File: config.mk
export PLATFORM = asap7
export DESIGN_NAME = fire_control
export DESIGN_NICKNAME = d
export VERILOG_FILES = /design/src/rtl/fire_control_pkg.sv /design/src/rtl/fire_control_shot.sv /design/src/rtl/fire_control.sv
export SDC_FILE = /design/constraint.sdc
export NUM_CORES = 1
export LEC_CHECK = 0
export ABC_CLOCK_PERIOD_IN_PS = 870
export BUFFER_PORTS_ARGS = -buffer_cell BUFx2_ASAP7_75t_R
export CAP_MARGIN = 5
export CORE_MARGIN = 1
export CORE_UTILIZATION = 40
export CORNER = BC
export DETAILED_ROUTE_END_ITERATION = 16
export SLEW_MARGIN = 20
export SYNTH_ARGS = -nofsm -noshare
export SYNTH_HDL_FRONTEND = slang
export SYNTH_HIERARCHICAL = 1
export SYNTH_MINIMUM_KEEP_SIZE = 0
export SYNTH_SLANG_ARGS = --single-unit
export TNS_END_PERCENT = 1
File: constraint.sdc
# times in ps, capacitances in fF
create_clock -name clk -period 870 [get_ports clk]
set_input_delay 43.5 -clock clk [delete_from_list [all_inputs] [get_ports clk]]
set_output_delay 43.5 -clock clk [all_outputs]
set_load 1 [all_outputs]
File: src/rtl/fire_control_pkg.sv
// Shared constants for the trigger sequencer: attack mode, fire-select codes, state codes.
// Latency: n/a (constants and a pure helper function only).
// Backpressure: n/a.
package fire_control_pkg;

    localparam logic [3:0] ATTACK_MODE = 4'b0010;

    localparam logic [1:0] SEL_SAFE   = 2'b00;
    localparam logic [1:0] SEL_SINGLE = 2'b01;
    localparam logic [1:0] SEL_BURST  = 2'b10;
    localparam logic [1:0] SEL_AUTO   = 2'b11;

    localparam logic [1:0] ST_IDLE   = 2'd0;
    localparam logic [1:0] ST_FIRE   = 2'd1;
    localparam logic [1:0] ST_COOL   = 2'd2;
    localparam logic [1:0] ST_RELOAD = 2'd3;

    // Weapons may only discharge in attack mode with a non-safe selector.
    function automatic logic is_armed(input logic [3:0] mode, input logic [1:0] sel);
        return (mode == ATTACK_MODE) && (sel != SEL_SAFE);
    endfunction

endpackage

File: src/rtl/fire_control_shot.sv
// shot_timer: 8-bit loadable down-counter timing the idle gap after a shot.
// Latency: load takes effect next cycle; expire is combinational from the count.
// Backpressure: none; it counts every cycle until it reaches zero.
//
// Ports: clk, rst (sync active-low), load / load_val (start a new gap),
//        expire (high on the last cycle of the gap, and whenever idle).
module shot_timer (
    input  logic       clk,
    input  logic       rst,
    input  logic       load,
    input  logic [7:0] load_val,
    output logic       expire
);

    logic [7:0] cnt;

    always_ff @(posedge clk) begin
        if (!rst) begin
            cnt <= 8'd0;
        end else if (load) begin
            cnt <= load_val;
        end else if (cnt != 8'd0) begin
            cnt <= cnt - 8'd1;
        end
    end

    // The count holds the cycles left including the current one, so the
    // gap ends when one remains.
    assign expire = (cnt <= 8'd1);

endmodule

File: src/rtl/fire_control.sv
// fire_control: turns trigger/select/reload requests into fire pulses and reload strobes.
// Latency: trigger edge or reload request at cycle t gives fire/load at t+1; all outputs registered.
// Backpressure: none accepted; shot spacing and magazine limits are enforced internally.
//
// Ports: clk, rst (sync active-low), mode, trigger, sel, cooldown, reload_req,
//        ammo (fed back from weapons stage), reserve (stores) ->
//        fire, load, load_val, drawn (valid while load), busy, dry.
module fire_control
    import fire_control_pkg::*;
#(
    parameter int             N          = 9,
    parameter logic [N-1:0]   MAG_SIZE   = 9'd300,
    parameter int             BURST_LEN  = 3,
    parameter int             RELOAD_CYC = 4
) (
    input  logic         clk,
    input  logic         rst,
    input  logic [3:0]   mode,
    input  logic         trigger,
    input  logic [1:0]   sel,
    input  logic [7:0]   cooldown,
    input  logic         reload_req,
    input  logic [N-1:0] ammo,
    input  logic [N-1:0] reserve,
    output logic         fire,
    output logic         load,
    output logic [N-1:0] load_val,
    output logic [N-1:0] drawn,
    output logic         busy,
    output logic         dry
);

    logic [1:0]   state;
    logic [1:0]   state_nx;
    logic         trig_q;
    logic         blk;       // blocks auto-fire on a trigger held since reset/reload
    logic [N-1:0] sh;        // shadow round count, ahead of the lagging ammo feedback
    logic [2:0]   bcnt;
    logic         auto_q;
    logic [7:0]   rcnt;

    logic         armed;
    logic         trig_edge;
    logic         attempt;
    logic         reload_go;
    logic [N:0]   sum;
    logic [N-1:0] lv_calc;
    logic [N-1:0] sh_dec;
    logic [2:0]   bcnt_dec;
    logic         more_fire;
    logic         more_cool;
    logic         tmr_load;
    logic         tmr_expire;

    assign armed     = is_armed(mode, sel);
    assign trig_edge = trigger & ~trig_q;
    // Auto fires on level, but a trigger held across reset or reload must be
    // released (or freshly pressed) first.
    assign attempt   = armed & ((sel == SEL_AUTO) ? (trigger & (~blk | ~trig_q)) : trig_edge);
    assign reload_go = reload_req & (reserve != '0) & (ammo < MAG_SIZE);

    // One extra bit so ammo + reserve cannot wrap before saturating.
    assign sum     = {1'b0, ammo} + {1'b0, reserve};
    assign lv_calc = (sum > {1'b0, MAG_SIZE}) ? MAG_SIZE : sum[N-1:0];

    assign sh_dec    = sh - N'(1);
    assign bcnt_dec  = bcnt - 3'd1;
    // In FIRE the counter is judged after this shot; in COOL it already is.
    assign more_fire = auto_q ? trigger : (bcnt_dec != 3'd0);
    assign more_cool = auto_q ? trigger : (bcnt != 3'd0);

    always_comb begin
        state_nx = state;
        case (state)
            ST_IDLE: begin
                if (reload_go) begin
                    state_nx = ST_RELOAD;
                end else if (attempt && (sh != '0)) begin
                    state_nx = ST_FIRE;
                end
            end
            ST_FIRE: begin
                if (mode != ATTACK_MODE) begin
                    state_nx = ST_IDLE;
                end else if (cooldown != 8'd0) begin
                    state_nx = ST_COOL;
                end else if (more_fire && (sh_dec != '0)) begin
                    state_nx = ST_FIRE;
                end else begin
                    state_nx = ST_IDLE;
                end
            end
            ST_COOL: begin
                if (tmr_expire) begin
                    state_nx = (more_cool && (sh != '0) && armed) ? ST_FIRE : ST_IDLE;
                end
            end
            ST_RELOAD: begin
                if (rcnt <= 8'd1) begin
                    state_nx = ST_IDLE;
                end
            end
            default: state_nx = ST_IDLE;
        endcase
    end

    assign tmr_load = (state == ST_FIRE) && (state_nx == ST_COOL);

    shot_timer u_shot_timer (
        .clk      (clk),
        .rst      (rst),
        .load     (tmr_load),
        .load_val (cooldown),
        .expire   (tmr_expire)
    );

    always_ff @(posedge clk) begin
        if (!rst) begin
            state    <= ST_IDLE;
            trig_q   <= 1'b1;   // a trigger held through reset is not an edge
            blk      <= 1'b1;
            sh       <= '0;
            bcnt     <= 3'd0;
            auto_q   <= 1'b0;
            rcnt     <= 8'd0;
            fire     <= 1'b0;
            load     <= 1'b0;
            load_val <= '0;
            drawn    <= '0;
            busy     <= 1'b0;
            dry      <= 1'b0;
        end else begin
            state  <= state_nx;
            trig_q <= trigger;
            fire   <= (state_nx == ST_FIRE);
            load   <= (state_nx == ST_RELOAD);
            busy   <= (state_nx != ST_IDLE);
            dry    <= (state == ST_IDLE) && !reload_go && attempt && (sh == '0);

            case (state)
                ST_IDLE: begin
                    if (!trigger) begin
                        blk <= 1'b0;
                    end
                    if (reload_go) begin
                        load_val <= lv_calc;
                        drawn    <= lv_calc - ammo;
                        sh       <= lv_calc;
                        rcnt     <= 8'(RELOAD_CYC);
                        blk      <= 1'b1;
                    end else if (state_nx == ST_FIRE) begin
                        // Keep the shadow count: ammo may still lag a recent shot.
                        bcnt   <= (sel == SEL_BURST) ? 3'(BURST_LEN) : 3'd1;
                        auto_q <= (sel == SEL_AUTO);
                        blk    <= 1'b0;
                    end else begin
                        sh <= ammo;
                    end
                end
                ST_FIRE: begin
                    sh   <= sh_dec;
                    bcnt <= bcnt_dec;
                end
                ST_RELOAD: begin
                    rcnt <= rcnt - 8'd1;
                    if (state_nx == ST_IDLE) begin
                        load_val <= '0;
                        drawn    <= '0;
                    end
                end
                default: ;
            endcase
        end
    end

endmodule

==> flow_metrics.py, run 1 <==
metrics = {
    "outcome": {
        "status": "finished clean",
    },
    "route": {
        "vias_per_cell": 7.356,
        "drt_wl_total_um": 1346,
        "route.detailed.drc": 0,
        "wl_per_cell_um": 2.046,
        "firstDrtPassIters": 3,
        "postRouteAntennaNets": 0,
        "drt_iter0_drc": 126,
        "via_count": 4840,
    },
    "synth": {
        "yosys_warnings": 33,
        "synth-seq-area-share_pct": 24.95,
        "ys_types": 47,
        "synthCells": 532,
        "yosys_register_bits": 55,
        "syn_area_per_cell_um2": 0.1208,
        "synth_fp_nets": 570,
        "netlist_area_um2": 64.27,
    },
    "clock_network": {
        "cts_resized": 0,
        "root_buffer": "BUFx4",
        "hold_buffers": 0,
        "htreeDepth": 2,
        "cts_tree": "done",
        "cts_setup_buffers": 0,
        "clock_latency_ps": 48,
        "clk_pin_slew_ps": 24,
        "clk_path_buf_depth": 2,
        "clock-sinks": 55,
        "cts_buffers": 5,
    },
    "sta": {
        "finalSetupViolCount": 0,
        "tightest_slew_ps": 141.6,
        "finClkSkew_ps": 3.836,
        "hold_slack_ps": 8.883,
        "max_slew_margin_pct": 55.74,
        "setup-tns-final_ps": 0,
        "rsz0062_at_grt": "false",
        "fmax_mhz": 2133,
        "min_period_ps": 468.7,
        "min_period_over_period_pct": 53.88,
        "final_max_slew_viol_count": 0,
        "hold_violations": 0,
    },
    "pwr": {
        "intPower_mw": 0.2331,
        "p_sw_mw": 0.1314,
        "comb_power_share_pct": 46.6,
        "seqPwrFrac_pct": 35.2,
        "power_density_nw_per_um2": 5238,
        "p_leak_nw": 44.40,
        "power.share.clock_pct": 18.3,
        "vdd_drop_max_mv": 1.231,
        "switching_share_pct": 36.04,
    },
    "worst_setup_path": {
        "critPathKind": "in -> reg",
        "r2r-end": "load_val[6]",
        "r2r_slack_ps": 505,
        "end_kind": "flip-flop",
        "cp.required_ps": 909,
        "worstPathMaxFanout": 12,
        "reg2reg_depth": 11,
        "reg2reg_from": "state[0]",
        "crit_path_start_kind": "input pin",
        "crit_arrival_ps": 508,
    },
    "die": {
        "coreArea_um2": 156.9,
        "start_util_pct": 40.95,
        "die_x_um": 14.68,
        "die_y_um": 14.68,
        "dieArea_um2": 215.4,
        "num_io_pins": 58,
        "rows": 46,
    },
    "worst_hold_path": {
        "hold_path_end": "u_shot_timer/cnt[5]",
        "min_path_cells": 3,
        "hold_class": "in -> reg",
        "min_from": "cooldown[5]",
    },
    "grt": {
        "gr-total-overflow": 0,
        "use_m3_pct": 15.16,
        "grt_pass1_vias": 4531,
        "top_usage_layer": "M2",
        "grt.m2_usage_pct": 18.35,
        "grt_pass1_wl_um": 2178,
        "grt_max_degree": 49,
        "use_m4_pct": 2.289,
        "grt_usage_pct": 7.755,
    },
    "placed_design": {
        "place_congestion": 0.5432,
        "hpwl_um": 1014,
        "port_buffers": 57,
        "placed_cell_area_um2": 68.44,
    },
    "finish": {
        "final_cell_mix": "59 x INVx1, 57 x BUFx2, 55 x DFFHQNx1",
        "fill_cells": 844,
        "final_area_um2": 69.59,
        "diodes": 0,
        "synthToLayoutAreaGrowth_pct": 8.280,
        "final_nets": 603,
        "drive_above_1_share_pct": 38.16,
        "mostFrequentLayoutCell": "INVx1",
    },
    "run": {
        "drv_cap": 0,
    },
}
through the flow:
step,power [mW],instances,worst slack (ps),util (%)
4_1_cts,0.3661,658,402.9,44.34
6_report,0.3645,658,401.3,44.34
3_5_place_dp,0.3014,650,348.1,43.61
2_1_floorplan,0.2862,532,392.9,-
5_1_grt,0.3769,658,387.3,44.34
3_3_place_gp,0.3006,650,356.5,43.61
worst max-delay path, stage by stage:
cell,delay [ps]
BUFx2,22
NAND2x1,15
FAx1,21
MAJx2,25
MAJx2,21
AO32x1,33
AO21x1,23
OR3x2,32
NAND2x1,42
AOI21x1,30
OA21x2,26
FAx1,32
OR2x2,25
MAJx2,17
OA21x2,17
OA21x2,19
AND4x1,27
OA211x2,21
OR3x1,11
metal layers:
metal  up-vias  wire (um)  part of all wire, %
M3         222        642                   48
M5           0         35                  2.6
M6           0          0                    0
M7           -          0                    0
M2        2647        568                   42
M1        1932          -                    -
M4          39        101                  7.5
sequential cells by signal, indices dropped and copies added (netlist names), 2 cells and up:
| signal | count |
|---|---|
| sh | 9 |
| bcnt | 3 |
| rcnt | 8 |
| load_val | 9 |
| state | 2 |
| drawn | 9 |
| u_shot_timer/cnt | 8 |
power groups by stage:
stage | Combinational (mW) | Sequential, mW | Clock [mW]
2_1_floorplan | 0.157 | 0.130 | 0
3_3_place_gp | 0.169 | 0.132 | 0
3_5_place_dp | 0.169 | 0.132 | 0
4_1_cts | 0.170 | 0.128 | 0.0679
5_1_grt | 0.177 | 0.129 | 0.0706
6_report | 0.170 | 0.128 | 0.0667
worst max path at each step:
stage	start	endpoint	slack, ps	depth (start not counted)
floorplan	ammo[0]	drawn[8]	393	20
global placement	reserve[0]	drawn[8]	356	19
detailed placement	reserve[0]	drawn[8]	348	19
CTS	reserve[0]	drawn[8]	403	19
global route	reserve[0]	drawn[8]	387	19
finish	reserve[0]	drawn[8]	401	19
kinds of logic after synthesis:
family	synth area share, %
xor+xnor	8.303
simple gates	26.81
flops	24.95
buf+inv	8.167
fa+ha+maj	2.473
compound gates	29.29
layout make-up:
cell class	instances	area, um^2	area share (%)
multi-input combinational	387	42.98	61.76
sequential	55	16.04	23.05
timing repair buffer	57	4.155	5.971
tap	92	2.683	3.855
inverter	59	2.581	3.708
clock buffer	6	0.9477	1.362
clock inverter	2	0.2041	0.2933
Yosys cell counts, drive strengths merged:
library cell | count | area, um^2
AND2 | 40 | 3.499
AND3 | 30 | 2.741
AND4 | 16 | 1.662
AND5 | 2 | 0.2333
AO21 | 46 | 4.024
AO211 | 5 | 1.166
AO22 | 1 | 0.1312
AO221 | 5 | 0.7436
AO222 | 1 | 0.1750
AO31 | 3 | 0.6998
AO32 | 16 | 1.881
AOI21 | 13 | 1.516
AOI211 | 5 | 0.8748
AOI22 | 1 | 0.1458
AOI221 | 1 | 0.2041
BUF | 31 | 2.668
DFFHQN | 55 | 16.04
FA | 2 | 0.4082
INV | 59 | 2.581
MAJ | 9 | 1.181
NAND2 | 31 | 2.770
NAND3 | 3 | 0.4811
NOR2 | 20 | 1.750
NOR3 | 3 | 0.4811
OA21 | 31 | 3.164
OA211 | 12 | 1.400
OA22 | 2 | 0.2916
OA31 | 3 | 0.6561
OAI21 | 10 | 1.166
OAI22 | 4 | 0.5832
OR2 | 8 | 0.6998
OR3 | 21 | 1.852
OR4 | 7 | 0.7144
OR5 | 3 | 0.3499
XNOR2 | 21 | 3.383
XOR2 | 12 | 1.954
Note: power is estimated with default switching activity, not from simulation.
==> inputs of run 2 (changes only) <==
--- a/config.mk
+++ b/config.mk
@@ -5,7 +5,7 @@
 export SDC_FILE = /design/constraint.sdc
 export NUM_CORES = 1
 export LEC_CHECK = 0
-export ABC_CLOCK_PERIOD_IN_PS = 870
+export ABC_CLOCK_PERIOD_IN_PS = 480
 export BUFFER_PORTS_ARGS = -buffer_cell BUFx2_ASAP7_75t_R
 export CAP_MARGIN = 5
 export CORE_MARGIN = 1
==> constraint.sdc (replaced) <==
# times in ps, capacitances in fF
create_clock -name clk -period 480 [get_ports clk]
set_input_delay 24 -clock clk [delete_from_list [all_inputs] [get_ports clk]]
set_output_delay 24 -clock clk [all_outputs]
set_load 1 [all_outputs]
==> run 2 against run 1 <==
Effect of this change:
- wire length increased by 0.97%
- via count increased by 1.0%
- clock power increased by 46%
- cell count increased by 2.1%
- critical path type unchanged
- cell area increased by 1.4%
- non-clock buffer count increased by 14
- power increased by 76%
- global-route usage about the same
- combinational power increased by 83%
- die area unchanged
- worst setup slack got worse by 320 ps
==> flow_metrics.py, run 2 (synthesis gave the netlist of run 1 again) <==
metrics = {
    "die": {
        "start_util_pct": 40.95,
        "coreArea_um2": 156.9,
        "die_y_um": 14.68,
        "num_io_pins": 58,
        "rows": 46,
        "dieArea_um2": 215.4,
        "die_x_um": 14.68,
    },
    "sta": {
        "fmax_mhz": 2517,
        "setup-tns-final_ps": 0,
        "tightest_slew_ps": 135.3,
        "rsz0062_at_grt": "false",
        "finalSetupViolCount": 0,
        "finClkSkew_ps": 3.784,
        "min_period_over_period_pct": 82.76,
        "hold_violations": 0,
        "final_max_slew_viol_count": 0,
        "min_period_ps": 397.2,
        "max_slew_margin_pct": 57.72,
    },
    "run": {
        "drv_cap": 0,
    },
    "worst_setup_path": {
        "r2r_slack_ps": 124,
        "worstPathMaxFanout": 10,
        "reg2reg_from": "u_shot_timer/cnt[4]",
        "end_kind": "flip-flop",
        "r2r-end": "load_val[6]",
        "reg2reg_depth": 12,
        "slowest_stage": "AO32x1",
        "crit_arrival_ps": 436,
        "critPathKind": "in -> reg",
        "cp.required_ps": 519,
        "crit_path_cell_trace": "BUFx2, NAND2x1, FAx1, MAJx2, MAJx2, AO32x1, AO21x1, OR3x2, NAND2x1, AO21x1, NAND2x1, FAx1, OR2x2, MAJx2, OA21x2, OA21x2, AND4x1, OA211x2, OR3x1",
        "max_stage_delay_ps": 33,
        "crit_path_start_kind": "input pin",
    },
    "grt": {
        "grt_max_degree": 49,
        "gr-total-overflow": 0,
        "grt_pass1_wl_um": 2166,
        "grt_pass1_vias": 4598,
        "grt_usage_pct": 7.758,
    },
    "placed_design": {
        "placed_cell_area_um2": 68.70,
        "hpwl_um": 1032,
        "port_buffers": 57,
        "dp.cells": 653,
        "place_congestion": 0.5365,
    },
    "clock_network": {
        "clk_path_buf_depth": 2,
        "cts_resized": 0,
        "cts_buffers": 5,
        "root_buffer": "BUFx4",
        "clock-sinks": 55,
        "htreeDepth": 2,
        "clk_pin_slew_ps": 26,
        "cts_tree": "done",
        "clock_latency_ps": 48,
    },
    "route": {
        "firstDrtPassIters": 3,
        "wl_per_cell_um": 2.022,
        "drt_wl_total_um": 1359,
        "via_count": 4889,
        "route.detailed.drc": 0,
        "vias_per_cell": 7.275,
        "drt_iter0_drc": 89,
        "postRouteAntennaNets": 0,
    },
    "finish": {
        "mostFrequentLayoutCell": "BUFx2",
        "synthToLayoutAreaGrowth_pct": 9.777,
        "diodes": 0,
        "final_nets": 617,
        "reg.largest.list": "drawn (9), load_val (9), sh (9)",
        "fill_cells": 820,
        "final_cell_mix": "68 x BUFx2, 59 x INVx1, 55 x DFFHQNx1",
        "stdcell_count": 672,
        "drive_above_1_share_pct": 39.66,
        "final_area_um2": 70.55,
    },
    "pwr": {
        "power_density_nw_per_um2": 9087,
        "vdd_drop_max_mv": 2.840,
        "p_leak_nw": 44.79,
    },
    "outcome": {
        "status": "finished clean",
    },
    "worst_hold_path": {
        "min_path_cells": 4,
        "hold_class": "in -> reg",
        "min_from": "trigger",
        "hold_path_end": "trig_q",
    },
}
## run 2: repair_timing
item	in CTS	in global routing
setup buffers	0	0
endpoints found under the hold margin	8	2
endpoints found under the setup margin	0	0
hold buffers	9	2
## run 2: worst max path at each step
| stage | start | to | slack (ps) |
|---|---|---|---|
| 2_1_floorplan | ammo[0] | drawn[8] | 22 |
| 3_3_place_gp | reserve[0] | drawn[8] | 36 |
| 3_5_place_dp | reserve[0] | drawn[8] | 31 |
| 4_1_cts | reserve[0] | drawn[8] | 87 |
| 5_1_grt | reserve[0] | drawn[8] | 73 |
| 6_report | reserve[0] | drawn[8] | 83 |
## run 2: final cells by class
type,instances,area (um^2),area share (%)
Sequential cell,55,16.04,22.73
Multi-Input combinational cell,387,42.98,60.92
Inverter,59,2.581,3.658
Clock buffer,5,0.5103,0.7233
Timing Repair Buffer,71,5.220,7.398
Tap cell,92,2.683,3.802
Clock inverter,3,0.5395,0.7646
## run 2: layer usage
| layer | up-vias | GRT usage (%) | wire length, um |
|---|---|---|---|
| M7 | - | 0 | 0 |
| M6 | 0 | 0 | 0 |
| M5 | 0 | 1.843 | 39 |
| M4 | 37 | 2.568 | 117 |
| M3 | 226 | 15.44 | 648 |
| M2 | 2663 | 17.75 | 555 |
| M1 | 1963 | - | - |
## run 2: worst max-delay path, delay by kind of cell
| kind | cells | cell delay [ps] |
|---|---|---|
| AND/OR/NAND/NOR | 7 | 140 |
| AO/OA/AOI/OAI | 6 | 139 |
| adder cells (fa/ha/maj) | 5 | 107 |
| buffers and inverters | 1 | 21 |
## run 2: power by group
part / switching, mW / total [mW] / internal, mW
sequential: 0.0229 / 0.232 / 0.210
combinational: 0.152 / 0.311 / 0.159
clock: 0.0664 / 0.0977 / 0.0314
total: 0.241 / 0.641 / 0.400
## run 2: metrics by stage
step,hold WS (ps),setup slack [ps],total power [mW],utilization [%]
floorplan,24.23,22.41,0.5187,-
global placement,41.56,36.07,0.5460,43.78
detailed placement,41.74,31.45,0.5476,43.78
CTS,0.1047,87.14,0.6438,44.86
global route,0.1830,73.00,0.6640,44.96
finish,2.324,82.77,0.6411,44.96
==> inputs of run 3 (changes only) <==
--- a/config.mk
+++ b/config.mk
@@ -5,7 +5,8 @@
 export SDC_FILE = /design/constraint.sdc
 export NUM_CORES = 1
 export LEC_CHECK = 0
-export ABC_CLOCK_PERIOD_IN_PS = 480
+export ABC_AREA = 1
+export ABC_CLOCK_PERIOD_IN_PS = 400
 export BUFFER_PORTS_ARGS = -buffer_cell BUFx2_ASAP7_75t_R
 export CAP_MARGIN = 5
 export CORE_MARGIN = 1
==> constraint.sdc (replaced) <==
# times in ps, capacitances in fF
create_clock -name clk -period 400 [get_ports clk]
set_input_delay 20 -clock clk [delete_from_list [all_inputs] [get_ports clk]]
set_output_delay 20 -clock clk [all_outputs]
set_load 1 [all_outputs]
==> run 3 against run 2 <==
Effect of this change:
- combinational power increased by 54%
- core utilization increased by 0.42 points
- power increased by 46%
- largest cell class unchanged
- global-route usage decreased by 0.13 points
- critical path type is now reg -> reg
==> flow_metrics.py, run 3 <==
metrics = {
    "grt": {
        "gr-total-overflow": 0,
        "grt_usage_pct": 7.627,
        "grt_max_degree": 34,
        "grt_pass1_wl_um": 2255,
        "grt_pass1_vias": 4806,
    },
    "placed_design": {
        "port_buffers": 57,
        "place_congestion": 0.5591,
        "placed_cell_area_um2": 74.81,
        "hpwl_um": 1124,
        "place_ws_ps": 41.22,
        "dp.cells": 752,
    },
    "run": {
        "drv_cap": 0,
    },
    "finish": {
        "reg.largest.list": "drawn (9), load_val (9), sh (9)",
        "regArea_um2": 16.04,
        "fill_cells": 879,
        "fin_util_pct": 45.38,
        "final_nets": 708,
        "final_cell_mix": "103 x INVx1, 73 x NOR2x1, 64 x BUFx2",
        "diodes": 0,
        "stdcell_count": 767,
        "drive_above_1_share_pct": 31.59,
        "multi_input_area_um2": 46.20,
        "final_area_um2": 76.85,
        "mostFrequentLayoutCell": "INVx1",
        "synthToLayoutAreaGrowth_pct": 11.77,
    },
    "worst_setup_path": {
        "crit_path_cell_trace": "AND2x2, AND2x2, AND3x1, NAND2x1, NOR2x1, AOI21x1, AO21x1, NOR2x1, NAND2x1, AND2x6, NOR2x1, NOR2x1, AO21x1, AND2x2",
        "r2r-end": "load_val[4]",
        "cp.required_ps": 439,
        "reg2reg_depth": 14,
        "crit_path_start_kind": "flip-flop",
        "cp-endpoint": "load_val[4]",
        "r2r_slack_ps": 59,
        "crit_arrival_ps": 380,
        "critPathKind": "reg -> reg",
        "crit_path_start": "sh[0]",
        "reg2reg_from": "sh[0]",
        "end_kind": "flip-flop",
        "worstPathMaxFanout": 13,
        "slowest_stage": "DFFHQNx1",
        "crit_top_cell": "NOR2x1",
        "max_stage_delay_ps": 54,
    },
    "synth": {
        "netlist_area_um2": 68.76,
        "synth_top_area_share_pct": 23.32,
        "async_flop_share_pct": 0,
        "ys.flop_type": "DFFHQNx1",
        "yosysTopAreaCell": "DFFHQNx1",
        "synth-seq-area-share_pct": 23.32,
        "yosysMostFrequentCell": "INVx1",
        "yosys_warnings": 33,
        "synth_common_cells": "103 x INVx1, 73 x NOR2x1, 55 x DFFHQNx1, 53 x NAND2x1, 42 x AOI21x1",
        "synth_fp_nets": 645,
        "ys_types": 42,
        "yosys_register_bits": 55,
        "ys_top_cells_by_area": "DFFHQNx1 23%, NOR2x1 9.3%, AOI21x1 7.1%, NAND2x1 6.7%, INVx1 6.6%",
        "synthCells": 607,
        "syn_area_per_cell_um2": 0.1133,
    },
    "clock_network": {
        "cts_resized": 0,
        "htreeDepth": 2,
        "cts_buffers": 5,
        "clock_latency_ps": 48,
        "clock-sinks": 55,
        "clk_path_buf_depth": 2,
        "root_buffer": "BUFx4",
        "clk_pin_slew_ps": 27,
        "cts_tree": "done",
    },
    "pwr": {
        "p_total_mw": 0.9334,
        "comb_power_share_pct": 51.2,
        "power.share.clock_pct": 17.4,
        "intPower_mw": 0.5418,
        "vdd_drop_max_mv": 2.712,
        "p_sw_mw": 0.3916,
        "seqPwrFrac_pct": 31.4,
        "power_density_nw_per_um2": 12150,
        "switching_share_pct": 41.95,
        "p_leak_nw": 47.64,
    },
    "route": {
        "drt_iter0_drc": 59,
        "via_count": 4963,
        "wl_per_cell_um": 1.812,
        "drt_wl_total_um": 1390,
        "postRouteAntennaNets": 0,
        "firstDrtPassIters": 2,
        "route.detailed.drc": 0,
        "vias_per_cell": 6.471,
    },
    "sta": {
        "finClkSkew_ps": 4.414,
        "max_slew_margin_pct": 60.10,
        "layout_setup_ws_ps": 59.27,
        "finalSetupViolCount": 0,
        "min_period_ps": 340.7,
        "tightest_slew_ps": 127.7,
        "min_period_over_period_pct": 85.18,
        "final_max_slew_viol_count": 0,
        "hold_violations": 0,
        "rsz0062_at_grt": "false",
        "fmax_mhz": 2935,
        "hold_slack_ps": 2.062,
        "setup-tns-final_ps": 0,
    },
    "die": {
        "num_io_pins": 58,
        "rows": 48,
        "die_y_um": 15.11,
        "start_util_pct": 40.60,
        "coreArea_um2": 169.4,
        "dieArea_um2": 228.3,
        "die_x_um": 15.11,
    },
    "outcome": {
        "status": "finished clean",
    },
    "worst_hold_path": {
        "hold_class": "in -> reg",
    },
}
==> run 3: cell count changes after synthesis, sizes merged, moves of 15 or more <==
cell,before,now
AO32,16,1
AOI21,13,42
BUF,31,15
INV,59,111
NAND2,31,61
NOR2,20,81
OAI21,10,34
OR3,21,0
==> run 3: how the worst min path moves through the flow <==
stage                      startpoint                   to  depth (start not counted)
after floorplan                   rst             state[0]                          1
after global placement            blk                  blk                          1
after detailed placement          blk                  blk                          1
after CTS                 cooldown[6]  u_shot_timer/cnt[6]                          4
after global routing      cooldown[4]  u_shot_timer/cnt[4]                          4
final                     cooldown[1]  u_shot_timer/cnt[1]                          4
==> run 3: final cells by class <==
cell class / count / area share [%]
well taps: 96 / 3.643
inverters: 111 / 6.507
flip-flops and latches: 55 / 20.87
clock buffers: 7 / 1.537
multi-input cells: 426 / 60.12
clock inverters: 1 / 0.4553
repair buffers: 71 / 6.868
==> run 3: kinds of logic (layout without fill, tap and decap cells) <==
logic type,count (synthesis),count (layout),share of synthesized area [%]
buffers and inverters,126,190,9.478
AOI/OAI and AO/OA,168,168,27.44
DFF,55,55,23.32
and+or+nand+nor,227,227,32.38
adders and majority gates,4,4,0.9754
xor gates and xnor gates,27,27,6.404
==> run 3: what timing repair did <==
item                                    CTS  global route
endpoints found under the hold margin     7             1
endpoints found under the setup margin    0             0
hold buffers                              6             1
setup buffers                             0             0
==> run 3: critical path, delay by kind of cell (launching register included) <==
kind	cells	cell delay [ps]
AND/OR/NAND/NOR	11	228
flip-flops	1	54
AO/OA/AOI/OAI	3	44
==> run 3: power by group through the flow <==
| stage | combinational [mW] | sequential [mW] | clock, mW |
|---|---|---|---|
| finish | 0.478 | 0.293 | 0.163 |
| global route | 0.501 | 0.295 | 0.169 |
| CTS | 0.481 | 0.293 | 0.164 |
| detailed placement | 0.477 | 0.301 | 0 |
| global placement | 0.474 | 0.301 | 0 |
| floorplan | 0.421 | 0.297 | 0 |
==> run 3: routing by layer <==
layer  up-vias  routed length [um]  track usage (%)  share of wire (%)
M4          36                  96            1.958                6.9
M5           0                  35            1.839                2.5
M2        2673                 547            16.35                 39
M3         192                 711            16.52                 51
M1        2062                   -                -                  -
M7           -                   0                0                  0
M6           0                   0                0                  0
